<file path="config.mk">
export PLATFORM = asap7
export DESIGN_NAME = muldiv_unit
export DESIGN_NICKNAME = d
export VERILOG_FILES = /design/src/rtl/muldiv_pkg.sv /design/src/rtl/muldiv_unit.sv
export SDC_FILE = /design/constraint.sdc
export NUM_CORES = 1
export LEC_CHECK = 0
export BUFFER_PORTS_ARGS = -buffer_cell BUFx2_ASAP7_75t_R
export CAP_MARGIN = 20
export CORE_UTILIZATION = 45
export CORNER = TC
export CTS_CLUSTER_DIAMETER = 50
export DETAILED_ROUTE_END_ITERATION = 8
export PLACE_DENSITY_LB_ADDON = 0.3
export SLEW_MARGIN = 20
export SYNTH_ARGS = -nofsm -noshare
export SYNTH_HDL_FRONTEND = slang
export SYNTH_SLANG_ARGS = --single-unit
</file>
<file path="constraint.sdc">
# times in ps, capacitances in fF
create_clock -name clk -period 1249 [get_ports clk]
set_input_delay 124.9 -clock clk [delete_from_list [all_inputs] [get_ports clk]]
set_output_delay 124.9 -clock clk [all_outputs]
set_load 5 [all_outputs]
</file>
<file path="src/rtl/muldiv_pkg.sv">
// muldiv_pkg: shared types and constants for the iterative RV32M multiply/divide unit.
//   muldiv_op_t    - funct3 encodings of the M-extension ops
//   muldiv_state_t - control FSM states
//   MULDIV_ITERS   - iterations per multiply/divide
package muldiv_pkg;

   localparam int unsigned MULDIV_ITERS = 32;

   typedef enum logic [2:0] {
      OP_MUL    = 3'd0,
      OP_MULH   = 3'd1,
      OP_MULHSU = 3'd2,
      OP_MULHU  = 3'd3,
      OP_DIV    = 3'd4,
      OP_DIVU   = 3'd5,
      OP_REM    = 3'd6,
      OP_REMU   = 3'd7
   } muldiv_op_t;

   typedef enum logic [1:0] {
      IDLE = 2'd0,
      PREP = 2'd1,
      RUN  = 2'd2,
      DONE = 2'd3
   } muldiv_state_t;

   // Divide class (DIV/DIVU/REM/REMU) versus multiply class.
   function automatic logic is_div(input muldiv_op_t op);
      return (op inside {OP_DIV, OP_DIVU, OP_REM, OP_REMU});
   endfunction

   // Remainder-returning ops.
   function automatic logic is_rem(input muldiv_op_t op);
      return (op inside {OP_REM, OP_REMU});
   endfunction

endpackage

</file>
<file path="src/rtl/muldiv_unit.sv">
// muldiv_unit: iterative RV32M multiply (radix-2 shift-add) / divide (restoring)
// in the execute stage. 32 iterations per op; divide-by-zero and signed
// overflow resolve early.
//   clk, rst        - clock, synchronous active-high reset
//   startE          - M-extension op in execute (sampled only in IDLE)
//   funct3E         - op select (muldiv_op_t encoding)
//   rd1E, rd2E      - operand A (multiplicand/dividend), operand B (multiplier/divisor)
//   flushE          - abort any operation
//   stallM          - combinational hold for fetch/decode/ID-EX register
//   doneE, resultE  - registered one-cycle done pulse and result
module muldiv_unit
   import muldiv_pkg::*;
#(
   parameter int unsigned DATA_WIDTH = MULDIV_ITERS
) (
   input  logic                  clk,
   input  logic                  rst,
   input  logic                  startE,
   input  logic [2:0]            funct3E,
   input  logic [DATA_WIDTH-1:0] rd1E,
   input  logic [DATA_WIDTH-1:0] rd2E,
   input  logic                  flushE,
   output logic                  stallM,
   output logic                  doneE,
   output logic [DATA_WIDTH-1:0] resultE
);

   localparam int unsigned W  = DATA_WIDTH;
   localparam int unsigned AW = 2 * DATA_WIDTH;
   localparam int unsigned CW = $clog2(DATA_WIDTH);
   localparam logic [W-1:0] INT_MIN = {1'b1, {(W-1){1'b0}}};

   muldiv_state_t state_q, state_d;
   muldiv_op_t    op_q, op_d;
   logic [W-1:0]  a_q, a_d, b_q, b_d;
   logic [W-1:0]  mag_q, mag_d;     // |multiplicand| or |divisor|
   logic [AW-1:0] acc_q, acc_d;     // {hi, lo}: product, or {remainder, quotient}
   logic [CW-1:0] cnt_q, cnt_d;
   logic          neg_q, neg_d;     // negate the selected result word(s)
   logic [W-1:0]  result_q, result_d;
   logic          done_q, done_d;

   logic [AW-1:0] acc_step;
   logic [W:0]    mul_sum, div_trial, div_diff;
   logic          sign_a, sign_b;
   logic [W-1:0]  abs_a, abs_b;

   // Sign-correct the accumulator and pick the word the op returns.
   function automatic logic [W-1:0] finalize(input muldiv_op_t op,
                                             input logic [AW-1:0] acc,
                                             input logic neg);
      logic [AW-1:0] prod;
      logic [W-1:0]  quo, rem;
      prod = neg ? (~acc + AW'(1)) : acc;
      quo  = neg ? (~acc[W-1:0] + W'(1)) : acc[W-1:0];
      rem  = neg ? (~acc[AW-1:W] + W'(1)) : acc[AW-1:W];
      case (op)
         OP_MUL:                       return prod[W-1:0];
         OP_MULH, OP_MULHSU, OP_MULHU: return prod[AW-1:W];
         OP_DIV, OP_DIVU:              return quo;
         default:                      return rem;
      endcase
   endfunction

   // One iteration: add-then-shift-right for multiply, shift-left/compare/subtract for divide.
   always_comb begin
      mul_sum   = {1'b0, acc_q[AW-1:W]} + (acc_q[0] ? {1'b0, mag_q} : {(W+1){1'b0}});
      div_trial = acc_q[AW-1:W-1];
      div_diff  = div_trial - {1'b0, mag_q};
      if (is_div(op_q)) begin
         if (div_trial >= {1'b0, mag_q}) acc_step = {div_diff[W-1:0], acc_q[W-2:0], 1'b1};
         else                             acc_step = {div_trial[W-1:0], acc_q[W-2:0], 1'b0};
      end else begin
         acc_step = {mul_sum, acc_q[W-1:1]};
      end
   end

   // Next-state and datapath control.
   always_comb begin
      state_d  = state_q;
      op_d     = op_q;
      a_d      = a_q;
      b_d      = b_q;
      mag_d    = mag_q;
      acc_d    = acc_q;
      cnt_d    = cnt_q;
      neg_d    = neg_q;
      result_d = result_q;
      done_d   = 1'b0;
      sign_a   = a_q[W-1] & (op_q inside {OP_MULH, OP_MULHSU, OP_DIV, OP_REM});
      sign_b   = b_q[W-1] & (op_q inside {OP_MULH, OP_DIV, OP_REM});
      abs_a    = sign_a ? (~a_q + W'(1)) : a_q;
      abs_b    = sign_b ? (~b_q + W'(1)) : b_q;

      case (state_q)
         IDLE: begin
            if (startE) begin
               op_d    = muldiv_op_t'(funct3E);
               a_d     = rd1E;
               b_d     = rd2E;
               state_d = PREP;
            end
         end
         PREP: begin
            cnt_d   = '0;
            state_d = RUN;
            if (is_div(op_q)) begin
               acc_d = {W'(0), abs_a};
               mag_d = abs_b;
               neg_d = is_rem(op_q) ? sign_a : (sign_a ^ sign_b);
            end else begin
               acc_d = {W'(0), abs_b};
               mag_d = abs_a;
               neg_d = sign_a ^ sign_b;
            end
            if (is_div(op_q) && (b_q == '0)) begin
               state_d  = DONE;
               done_d   = 1'b1;
               result_d = is_rem(op_q) ? a_q : '1;
            end else if ((op_q inside {OP_DIV, OP_REM}) && (a_q == INT_MIN) && (b_q == '1)) begin
               state_d  = DONE;
               done_d   = 1'b1;
               result_d = (op_q == OP_DIV) ? INT_MIN : '0;
            end
         end
         RUN: begin
            acc_d = acc_step;
            cnt_d = cnt_q + CW'(1);
            if (cnt_q == CW'(W - 1)) begin
               state_d  = DONE;
               done_d   = 1'b1;
               result_d = finalize(op_q, acc_step, neg_q);
            end
         end
         default: state_d = IDLE;
      endcase

      // Abort: no completion, result holds.
      if (flushE) begin
         state_d  = IDLE;
         done_d   = 1'b0;
         result_d = result_q;
      end
   end

   always_ff @(posedge clk) begin
      if (rst) begin
         state_q  <= IDLE;
         op_q     <= OP_MUL;
         a_q      <= '0;
         b_q      <= '0;
         mag_q    <= '0;
         acc_q    <= '0;
         cnt_q    <= '0;
         neg_q    <= 1'b0;
         result_q <= '0;
         done_q   <= 1'b0;
      end else begin
         state_q  <= state_d;
         op_q     <= op_d;
         a_q      <= a_d;
         b_q      <= b_d;
         mag_q    <= mag_d;
         acc_q    <= acc_d;
         cnt_q    <= cnt_d;
         neg_q    <= neg_d;
         result_q <= result_d;
         done_q   <= done_d;
      end
   end

   // Combinational so the issuing instruction holds in its own cycle.
   assign stallM  = ((state_q == IDLE) & startE & ~flushE) | (state_q == PREP) | (state_q == RUN);
   assign doneE   = done_q;
   assign resultE = result_q;

endmodule

</file>
==> results of run 1 <==
[cells by family after synthesis]
logic type               synth area share
AO/OA/AOI/OAI                       0.336
buffers and inverters              0.0747
XOR/XNOR                            0.127
flip-flops                          0.184
adder cells (fa/ha/maj)           0.00940
AND/OR/NAND/NOR                     0.269
[worst register-to-register path, stage by stage, from the launching register on]
cell	delay (ps)
DFFHQNx3	135
INVx1	170
OA21x2	53
OR3x1	29
AO33x2	56
AO32x1	40
NAND2x1	13
XNOR2x2	24
AO221x2	42
AND4x1	73
AND4x1	53
AND4x2	48
AOI211x1	22
OR3x1	35
OR3x1	32
AOI211x1	15
[cells in the mapped netlist (11+ instances only)]
master    number
OR4x1         40
INVx1        124
OAI21x1       38
OR3x1         76
BUFx6f        12
AOI211x1      51
XNOR2x2      185
AO221x1       42
DFFHQNx1     204
AO22x1        22
MAJx2         20
NOR2x1        86
OR5x1         24
XOR2x2        67
NAND2x1      228
AO21x1       247
OAI22x1       52
BUFx2        193
AND3x1       120
BUFx3         21
AOI21x1       61
AND2x2       198
AO211x2       11
OA22x2        14
AO32x1        33
AND4x1        50
OA211x2      183
OR2x2         81
OA21x2       106
[routing by layer]
| layer | track usage | vias up | part of all wire |
|---|---|---|---|
| M1 | - | 9539 | - |
| M7 | 0 | - | 0 |
| M6 | 0 | 0 | 0 |
| M2 | 0.295 | 14567 | 0.36 |
| M5 | 0.0210 | 0 | 0.029 |
| M3 | 0.260 | 2065 | 0.49 |
| M4 | 0.0328 | 206 | 0.12 |
[state kept, by name, indices dropped and copies added (netlist names)]
name,flops
acc_q,64
a_q,32
b_q,32
mag_q,32
resultE,32
cnt_q,5
op_q,3
state_q,2
doneE,1
neg_q,1
[path summary, 6_finish.rpt]
path,slack (ps),cells past startpoint,startpoint,end
min reg2reg,60,1,resultE[2],resultE[2]
max reg2reg,390,15,acc_q[0],resultE[26]
max,390,15,acc_q[0],resultE[26]
min,60,1,resultE[2],resultE[2]
[power by group through the flow]
stage,clock network [mW],logic (mW),registers (mW)
floorplan,0,0.218,0.223
global placement,0,0.234,0.234
detailed placement,0,0.235,0.234
CTS,0.163,0.236,0.228
global route,0.169,0.246,0.229
finish,0.162,0.239,0.228
[per-stage QoR]
step | utilization | instances | setup WS, ps
2_1_floorplan | - | 2694 | 412
3_3_place_gp | 0.453 | 2827 | 436
3_5_place_dp | 0.453 | 2827 | 432
4_1_cts | 0.461 | 2850 | 427
5_1_grt | 0.462 | 2852 | 385
6_report | 0.462 | 2852 | 390
[area by class of cell]
cell class	count	area [um2]	area share
Inverter	130	5.83	0.0179
Clock buffer	20	5.19	0.0159
Timing Repair Buffer	120	9.33	0.0286
Clock inverter	3	0.467	0.00143
Multi-Input combinational cell	2129	239	0.732
Sequential cell	204	59.6	0.182
Tap cell	246	7.17	0.0220
==> parameters.txt, run 1 <==
Parameter                              Value

Timing
  Tightest slew margin relative to the limit ... 0.216
  Setup-failing EPs final ... 0
  Final cycle utilization of the critical path ... 0.688
  Time the worst path needs with I/O delays and setup ... 859 ps
  Final setup skew ... 9.54 ps
  Number of failing hold endpoints at the final stage ... 0
  Setup_tns ... 0 ps
  Unrepaired setup endpoints after global routing ... false
  Max Clk Rate ... 1160 MHz
  Worst slew pin tran ... 251 ps
  Worst hold slack after final layout ... 60.2 ps
  Pins Over Slew Limit ... 0

Power and ir drop
  Net switching fraction of the power ... 0.350
  Clock power frac ... 0.258
  Worst voltage drop across the vdd grid ... 1.04 mV
  Seq pwr share ... 0.362
  Internal power ... 0.409 mW
  Power share of the combinational group ... 0.380
  Leakage ... 311 nW
  Power density of the placed cells ... 1930 mW/mm2
  PnR Total Power ... 0.630 mW
  Switching Power ... 0.220 mW

Yosys
  Netlist area before placement ... 323 um2
  Main area contributors after synthesis ... DFFHQNx1 (18%), XNOR2x2 (9.2%), AO21x1 (6.7%), OA211x2 (6.6%), NAND2x1 (6.2%)
  Synthesized netlist net count ... 2767
  Number of instances in the synthesized netlist ... 2694
  Sequential fraction of the synthesis area ... 0.184
  Ys async rst share ... 0
  Register bit count reported by yosys ... 204
  Area leader, netlist ... DFFHQNx1
  Count of unique library cells instantiated by Yosys ... 56
  Synth Flop Type ... DFFHQNx1
  Synthesis Warnings ... 1
  Post-synth top area share ... 0.184
  Mean instance size in the synthesized netlist ... 0.120 um2

Layout
  Layout Area Growth over Synthesis ... 1.22%
  Post-route cell area ... 327 um2
  Proportion of layout cells with a drive suffix above 1 ... 0.408
  Count of filler cells inserted in the layout ... 3629
  Top library cells by usage in the layout, fill and taps aside ... AO21x1 (247), NAND2x1 (228), DFFHQNx1 (201), AND2x2 (198), XNOR2x2 (185)
  Antenna diode count ... 0
  Final Net Count ... 2672
  Commonest non-fill, non-tap cell in the layout ... AO21x1

Setup path
  Peak per-stage delay on the critical path ... 135 ps
  Required arrival time at the worst endpoint ... 1313 ps
  Critical Path Start Type ... flip-flop
  Family with the most delay on the worst path ... simple AND/OR/NAND/NOR gates
  Crit-path max FO ... 63
  Path type of the worst setup path ... flip-flop to flip-flop
  Data arrival time of the worst path ... 923 ps
  Buffers and inverters on the worst path ... 1
  Critical-path top delay cell ... DFFHQNx3
  CP Cell Sequence ... INVx1 > OA21x2 > OR3x1 > AO33x2 > AO32x1 > NAND2x1 > XNOR2x2 > AO221x2 > AND4x1 > AND4x1 > AND4x2 > AOI211x1 > OR3x1 > OR3x1 > AOI211x1
  Critical path capture point type ... flip-flop
  Most frequent cell on the critical path ... OR3x1

Clock tree
  Library cell used as clock root buffer ... BUFx8
  Num CTS Buffers ... 14
  CTS tree ... done
  H-tree depth ... 1
  Insertion delay to the later sink of the worst-skew pair ... 86 ps
  Clock-pin slew on the worst setup and hold paths ... 16 ps
  Cts repair resizes ... 0
  CTS sink cnt ... 204
  Maximum clock insertion buffer count ... 3
  Postcts setup bufs ... 0
  Hold buffer count at cts ... 0

Detailed routing
  Post-DRT Antenna Nets ... 0
  Residual DRC count ... 0
  Via density ... 9.25
  Mean routed wirelength per cell ... 3.21 um
  Initial DRC count ... 808
  Number of optimization iterations in the first detailed-route pass ... 5
  M3 WL post-DR ... 4.49 mm
  Via count ... 26377
  M2 wire length ... 3.25 mm
  Aggregate routed wire length ... 9.15 mm
  Total length of routed M4 wires ... 1.14 mm

Floorplan
  Core Rows ... 98
  Die outline height ... 28.8 um
  Overall die area ... 828 um2
  Effective utilization at floorplan ... 0.456
  Area of the core ... 707 um2
  I/O pin count ... 105
  Width of the chip ... 28.8 um

Job
  Total of max-cap violations ... 0

Place
  Placed inst area ... 321 um2
  Half-perimeter wire length after placement ... 6.82 mm
  Buffers added on ports ... 104
  GP Congestion ... 0.616

Global routing
  Overall overflow remaining after global route ... 0
  Global router's overall resource usage ... 0.126
  Largest net degree at the start of global routing ... 135
  Global-route wire length before repair ... 13.2 mm
  Vias in the first global route ... 22118

Worst hold path
  Class of the tightest hold or removal check ... flip-flop to flip-flop

Run status
  Outcome ... finished clean
(Power assumes the default switching activity.)
==> run 2, diff against run 1 <==
==> constraint.sdc (replaced) <==
# times in ps, capacitances in fF
create_clock -name clk -period 700 [get_ports clk]
set_input_delay 70 -clock clk [delete_from_list [all_inputs] [get_ports clk]]
set_output_delay 70 -clock clk [all_outputs]
set_load 5 [all_outputs]
==> run 2 against run 1 <==
Effect of this change: setup slack worse by 390 ps; sequential cell count unchanged; cell count is 3.6% higher; critical endpoint unchanged; register-to-register slack got worse by 390 ps; the flow now finishes with violations (negative setup slack); largest power group unchanged; power up 84%; die area stayed put; clock power up 87%; largest cell class unchanged; critical path type unchanged.
==> parameters.txt, run 2 (synthesized netlist as in run 1, its figures left out) <==
Parameter                              Value

Run status
  Outcome ... complete, but fails checks (was finished clean)
  Violations in the final reports ... negative setup slack

Floorplan
  Width of the chip ... 28.8 um (unchanged)
  Core Rows ... 98 (unchanged)
  I/O pin count ... 105 (unchanged)
  Overall die area ... 828 um2 (unchanged)
  Die outline height ... 28.8 um (unchanged)
  Effective utilization at floorplan ... 0.456 (unchanged)
  Area of the core ... 707 um2 (unchanged)

Timing
  Final cycle utilization of the critical path ... 1.01 (was 0.688)
  Final setup skew ... 7.78 ps (was 9.54 ps)
  Setup slack of the critical path after layout ... -3.86 ps (was 390 ps)
  Time the worst path needs with I/O delays and setup ... 704 ps (was 859 ps)
  Worst slew pin tran ... 265 ps (was 251 ps)
  Tightest slew margin relative to the limit ... 0.171 (was 0.216)
  Number of failing hold endpoints at the final stage ... 0 (unchanged)
  Pins Over Slew Limit ... 0 (unchanged)
  Unrepaired setup endpoints after global routing ... false (unchanged)
  Setup-failing EPs final ... 3 (was 0)
  Max Clk Rate ... 1420 MHz (was 1160 MHz)

Detailed routing
  Post-DRT Antenna Nets ... 0 (unchanged)
  Total length of routed M4 wires ... 1.19 mm (was 1.14 mm)
  Via count ... 26982 (was 26377)
  Initial DRC count ... 730 (was 808)
  M2 wire length ... 3.30 mm (was 3.25 mm)
  Mean routed wirelength per cell ... 3.19 um (was 3.21 um)
  Residual DRC count ... 0 (unchanged)
  Aggregate routed wire length ... 9.43 mm (was 9.15 mm)
  Via density ... 9.13 (was 9.25)
  Number of optimization iterations in the first detailed-route pass ... 5 (unchanged)
  M3 WL post-DR ... 4.68 mm (was 4.49 mm)

Power and ir drop
  Worst voltage drop across the vdd grid ... 2.10 mV (was 1.04 mV)
  Leakage ... 332 nW (was 311 nW)
  PnR Total Power ... 1.16 mW (was 0.630 mW)
  Power density of the placed cells ... 3420 mW/mm2 (was 1930 mW/mm2)

Layout
  Top library cells by usage in the layout, fill and taps aside ... AO21x1 (246), NAND2x1 (228), DFFHQNx1 (201), AND2x2 (197), XNOR2x2 (185) (was AO21x1 (247), NAND2x1 (228), DFFHQNx1 (201), AND2x2 (198), XNOR2x2 (185))
  Antenna diode count ... 0 (unchanged)
  Final Net Count ... 2774 (was 2672)
  Max reg flops ... 64 (unchanged)
  Count of filler cells inserted in the layout ... 3618 (was 3629)
  Layout Area Growth over Synthesis ... 4.66% (was 1.22%)
  Register with the most flip-flops ... acc_q (unchanged)
  Proportion of layout cells with a drive suffix above 1 ... 0.434 (was 0.408)
  Commonest non-fill, non-tap cell in the layout ... AO21x1 (unchanged)

Global routing
  Largest net degree at the start of global routing ... 136 (was 135)
  Global-route wire length before repair ... 13.7 mm (was 13.2 mm)
  Overall overflow remaining after global route ... 0 (unchanged)
  Vias in the first global route ... 23155 (was 22118)
  Global router's overall resource usage ... 0.131 (was 0.126)

Clock tree
  Insertion delay to the later sink of the worst-skew pair ... 88 ps (was 86 ps)
  Hold buffer count at cts ... 0 (unchanged)
  Cts repair resizes ... 0 (unchanged)
  CTS tree ... done (unchanged)
  H-tree depth ... 1 (unchanged)
  Clock-pin slew on the worst setup and hold paths ... 18 ps (was 16 ps)
  CTS sink cnt ... 204 (unchanged)
  Library cell used as clock root buffer ... BUFx8 (unchanged)
  Num CTS Buffers ... 15 (was 14)
  Maximum clock insertion buffer count ... 3 (unchanged)
  Postcts setup bufs ... 0 (unchanged)

Worst hold path
  Class of the tightest hold or removal check ... primary input to flip-flop (was flip-flop to flip-flop)

Job
  Total of max-cap violations ... 0 (unchanged)

Place
  Half-perimeter wire length after placement ... 7.18 mm (was 6.82 mm)
  Placement Setup Slack ... 40.4 ps (was 432 ps)
  Buffers added on ports ... 104 (unchanged)
  GP Congestion ... 0.642 (was 0.616)

Setup path
  Critical Path Start Type ... flip-flop (unchanged)
  Required arrival time at the worst endpoint ... 765 ps (was 1313 ps)
  Path type of the worst setup path ... flip-flop to flip-flop (unchanged)
  Critical path capture point type ... flip-flop (unchanged)
  Crit-path max FO ... 104 (was 63)
  Data arrival time of the worst path ... 769 ps (was 923 ps)
==> run 2: report_power, final <==
group | total, mW | switching (mW) | internal, mW
clock network | 0.303 | 0.147 | 0.156
logic | 0.459 | 0.240 | 0.219
registers | 0.393 | 0.0257 | 0.368
total | 1.16 | 0.413 | 0.743
==> run 2: worst paths after layout <==
kind / endpoint / startpoint / cells after the start / slack, ps
worst max-delay path: resultE[26] / acc_q[0] / 15 / -4
worst min-delay path: a_q[1] / rd1E[1] / 2 / 13
worst max register to register: resultE[26] / acc_q[0] / 15 / -4
worst min register to register: acc_q[27] / acc_q[27] / 1 / 61
==> run 2: layer usage <==
| layer | global-route usage | up-vias | part of all wire |
|---|---|---|---|
| M1 | - | 9744 | - |
| M2 | 0.302 | 15042 | 0.35 |
| M3 | 0.273 | 2001 | 0.50 |
| M4 | 0.0379 | 186 | 0.13 |
| M5 | 0.0219 | 9 | 0.027 |
| M6 | 0 | 0 | 0.00053 |
| M7 | 0 | - | 0 |
==> run 2: through the flow <==
| stage | cell area (um2) | instances | utilization | hold WS, ps | TNS [ps] |
|---|---|---|---|---|---|
| finish | 338 | 2956 | 0.478 | 13.1 | -9.02 |
| global route | 338 | 2956 | 0.478 | 7.41 | 0 |
| CTS | 337 | 2955 | 0.477 | 9.02 | 0 |
| detailed placement | 331 | 2929 | 0.468 | 60.3 | 0 |
| global placement | 331 | 2929 | 0.468 | 60.1 | 0 |
| floorplan | 324 | 2694 | - | 56.4 | -388 |
==> run 2: layout make-up <==
class / instances / area (um2) / area share
multi-input cells: 2129 / 240 / 0.710
flip-flops and latches: 204 / 59.6 / 0.176
repair buffers: 221 / 18.9 / 0.0560
well taps: 246 / 7.17 / 0.0212
inverters: 130 / 5.83 / 0.0173
clock buffers: 20 / 5.04 / 0.0149
clock inverters: 6 / 1.53 / 0.00453
==> run 2: critical path, cell delays in order, from the launching register on <==
cell and delay, ps:
DFFHQNx3 85, BUFx10 41, OR5x1 72, AND3x1 34, OA21x2 36, NAND2x1 21
AND2x2 22, AO33x2 30, AO211x2 44, AND3x1 46, AND3x1 34, AND4x2 48
AOI211x1 21, OR3x1 32, OR3x1 31, AOI211x1 16
==> run 3, diff against run 2 <==
--- a/config.mk
+++ b/config.mk
@@ -7,6 +7,7 @@
 export LEC_CHECK = 0
 export BUFFER_PORTS_ARGS = -buffer_cell BUFx2_ASAP7_75t_R
 export CAP_MARGIN = 20
+export CORE_MARGIN = 1.5
 export CORE_UTILIZATION = 45
 export CORNER = TC
 export CTS_CLUSTER_DIAMETER = 50
==> run 3 against run 2 <==
Effect of this change: the run now ends clean; combinational power hardly changed; register-to-register slack better by 9 ps; die area grew 7.1%; cell count is 0.24% higher; wire length grew 0.54%; core utilization is 0.054 points higher; power is 0.73% higher; final area up 0.11%; critical endpoint is now resultE[31].
==> parameters.txt, run 3 (synthesized netlist as in run 1, its figures left out) <==
Parameter                              Value

Timing
  Worst slew pin tran ... 238 ps (was 265 ps)
  Setup slack of the critical path after layout ... 5.43 ps (was -3.86 ps)
  Tightest slew margin relative to the limit ... 0.257 (was 0.171)
  Final setup skew ... 8.99 ps (was 7.78 ps)
  Max Clk Rate ... 1440 MHz (was 1420 MHz)
  Pins Over Slew Limit ... 0 (unchanged)
  Final cycle utilization of the critical path ... 0.992 (was 1.01)
  Time the worst path needs with I/O delays and setup ... 695 ps (was 704 ps)
  Number of failing hold endpoints at the final stage ... 0 (unchanged)
  Setup-failing EPs final ... 0 (was 3)
  Unrepaired setup endpoints after global routing ... false (unchanged)

Global routing
  Overall overflow remaining after global route ... 0 (unchanged)
  Vias in the first global route ... 23107 (was 23155)
  Largest net degree at the start of global routing ... 134 (was 136)
  Global router's overall resource usage ... 0.121 (was 0.131)
  Global-route wire length before repair ... 13.7 mm (about the same)

Detailed routing
  Post-DRT Antenna Nets ... 0 (unchanged)
  Via density ... 9.09 (was 9.13)
  Via count ... 26938 (was 26982)
  Residual DRC count ... 0 (unchanged)
  Number of optimization iterations in the first detailed-route pass ... 4 (was 5)
  Aggregate routed wire length ... 9.48 mm (was 9.43 mm)
  Mean routed wirelength per cell ... 3.20 um (was 3.19 um)
  Initial DRC count ... 810 (was 730)

Setup path
  Worst R2R End ... resultE[31] (was resultE[26])
  Path type of the worst setup path ... flip-flop to flip-flop (unchanged)
  Slack of the worst reg-to-reg path ... 5 ps (was -4 ps)
  Worst R2R Start ... acc_q[0] (unchanged)
  Critical-path top delay cell ... DFFHQNx3 (unchanged)
  Required arrival time at the worst endpoint ... 773 ps (was 765 ps)
  Critical Path Start Type ... flip-flop (unchanged)
  R2r worst-path depth ... 16 (was 15)
  Crit-path max FO ... 85 (was 104)
  Peak per-stage delay on the critical path ... 80 ps (was 85 ps)
  Critical path capture point type ... flip-flop (unchanged)
  Most frequent cell on the critical path ... AND3x1 (unchanged)
  CP Cell Sequence ... BUFx10 > BUFx24 > OR5x1 > AND3x1 > OR3x1 > OR4x1 > AO21x1 > AND3x1 > OAI21x1 > AND3x1 > AND3x1 > AND5x1 > OA21x2 > XOR2x1 > AO221x1 > AO32x1 (was BUFx10 > OR5x1 > AND3x1 > OA21x2 > NAND2x1 > AND2x2 > AO33x2 > AO211x2 > AND3x1 > AND3x1 > AND4x2 > AOI211x1 > OR3x1 > OR3x1 > AOI211x1)
  Buffers and inverters on the worst path ... 2 (was 1)
  Family with the most delay on the worst path ... simple AND/OR/NAND/NOR gates (unchanged)
  Data arrival time of the worst path ... 767 ps (was 769 ps)

Clock tree
  Postcts setup bufs ... 0 (unchanged)
  Insertion delay to the later sink of the worst-skew pair ... 89 ps (was 88 ps)
  CTS tree ... done (unchanged)
  Clock-pin slew on the worst setup and hold paths ... 17 ps (was 18 ps)
  Cts repair resizes ... 0 (unchanged)
  Library cell used as clock root buffer ... BUFx8 (unchanged)
  H-tree depth ... 1 (unchanged)
  Maximum clock insertion buffer count ... 3 (unchanged)
  CTS sink cnt ... 204 (unchanged)
  Hold buffer count at cts ... 0 (unchanged)
  Num CTS Buffers ... 15 (unchanged)

Floorplan
  I/O pin count ... 105 (unchanged)
  Core Rows ... 98 (unchanged)
  Width of the chip ... 29.8 um (was 28.8 um)
  Effective utilization at floorplan ... 0.456 (unchanged)
  Overall die area ... 887 um2 (was 828 um2)
  Area of the core ... 707 um2 (unchanged)
  Die outline height ... 29.8 um (was 28.8 um)

Layout
  Final Net Count ... 2781 (was 2774)
  Count of placed standard cells in the final layout, fillers left out ... 2963 (was 2956)
  Commonest non-fill, non-tap cell in the layout ... AO21x1 (unchanged)
  Max reg flops ... 64 (unchanged)
  Post-route cell area ... 338 um2 (about the same)
  Layout Area Growth over Synthesis ... 4.78% (was 4.66%)
  Antenna diode count ... 0 (unchanged)
  Proportion of layout cells with a drive suffix above 1 ... 0.436 (was 0.434)
  Final Util ... 0.478 (about the same)
  Register with the most flip-flops ... acc_q (unchanged)
  Top library cells by usage in the layout, fill and taps aside ... AO21x1 (246), NAND2x1 (228), DFFHQNx1 (201), AND2x2 (197), XNOR2x2 (185) (unchanged)

Power and ir drop
  Leakage ... 334 nW (was 332 nW)
  Worst voltage drop across the vdd grid ... 2.09 mV (was 2.10 mV)
  Power density of the placed cells ... 3440 mW/mm2 (was 3420 mW/mm2)

Place
  GP Congestion ... 0.655 (was 0.642)
  Placement Setup Slack ... 36.3 ps (was 40.4 ps)
  Buffers added on ports ... 104 (unchanged)
  Half-perimeter wire length after placement ... 7.26 mm (was 7.18 mm)
  Placed cells ... 2936 (was 2929)
  Placed inst area ... 331 um2 (about the same)

Job
  Total of max-cap violations ... 0 (unchanged)

Worst hold path
  Source of the worst hold timing path ... funct3E[2] (was rd1E[1])
  Worst Hold Endpoint ... op_q[2] (was a_q[1])
  Hold Path Depth ... 2 (unchanged)
  Class of the tightest hold or removal check ... primary input to flip-flop (unchanged)

Run status
  Outcome ... finished clean (was complete, but fails checks)
## run 3: cell types whose count changed in the layout (fill, tap and decap cells not counted), sizes merged
| cell | previous run | this run |
|---|---|---|
| CKINVDC | 4 | 1 |
| INV | 132 | 133 |
| BUF | 241 | 250 |
## run 3: worst max path at each step
stage	from	cells after the start	slack [ps]	endpoint
finish	acc_q[0]	16	5	resultE[31]
CTS	acc_q[0]	16	34	resultE[31]
floorplan	acc_q[0]	25	-48	resultE[26]
global placement	acc_q[0]	15	36	resultE[31]
detailed placement	acc_q[0]	16	36	resultE[31]
global route	acc_q[0]	16	5	resultE[30]
## run 3: layout make-up
cell class | instances | area (um2)
Fill cell | 3602 | 369
Tap cell | 246 | 7.17
Sequential cell | 204 | 59.6
Inverter | 130 | 5.83
Timing Repair Buffer | 228 | 19.7
Multi-Input combinational cell | 2129 | 240
Clock buffer | 22 | 5.51
Clock inverter | 4 | 0.685
## run 3: power by group
group / switching [mW] / internal (mW)
Sequential: 0.0258 / 0.368
Clock: 0.144 / 0.167
Combinational: 0.240 / 0.219
## run 3: metrics by stage
| stage | hold slack [ps] | power [mW] | setup TNS (ps) |
|---|---|---|---|
| after floorplan | 56.4 | 0.791 | -388 |
| after global placement | 59.7 | 0.852 | 0 |
| after detailed placement | 59.8 | 0.855 | 0 |
| after CTS | 6.99 | 1.16 | 0 |
| after global routing | 5.77 | 1.19 | 0 |
| final | 10.5 | 1.16 | 0 |
## run 3: metal layers
layer / global-route usage / up-vias / wire length [um]
M7: 0 / - / 0
M6: 0 / 0 / 8
M5: 0.0238 / 2 / 308
M4: 0.0368 / 206 / 1230
M3: 0.252 / 2031 / 4680
M2: 0.275 / 14942 / 3250
M1: - / 9757 / -
## run 3: worst reg2reg max path: stages (launching register included)
cell	delay, ps
DFFHQNx3	80
BUFx10	37
BUFx24	41
OR5x1	118
AND3x1	25
OR3x1	38
OR4x1	40
AO21x1	36
AND3x1	28
OAI21x1	14
AND3x1	43
AND3x1	33
AND5x1	47
OA21x2	28
XOR2x1	21
AO221x1	28
AO32x1	26
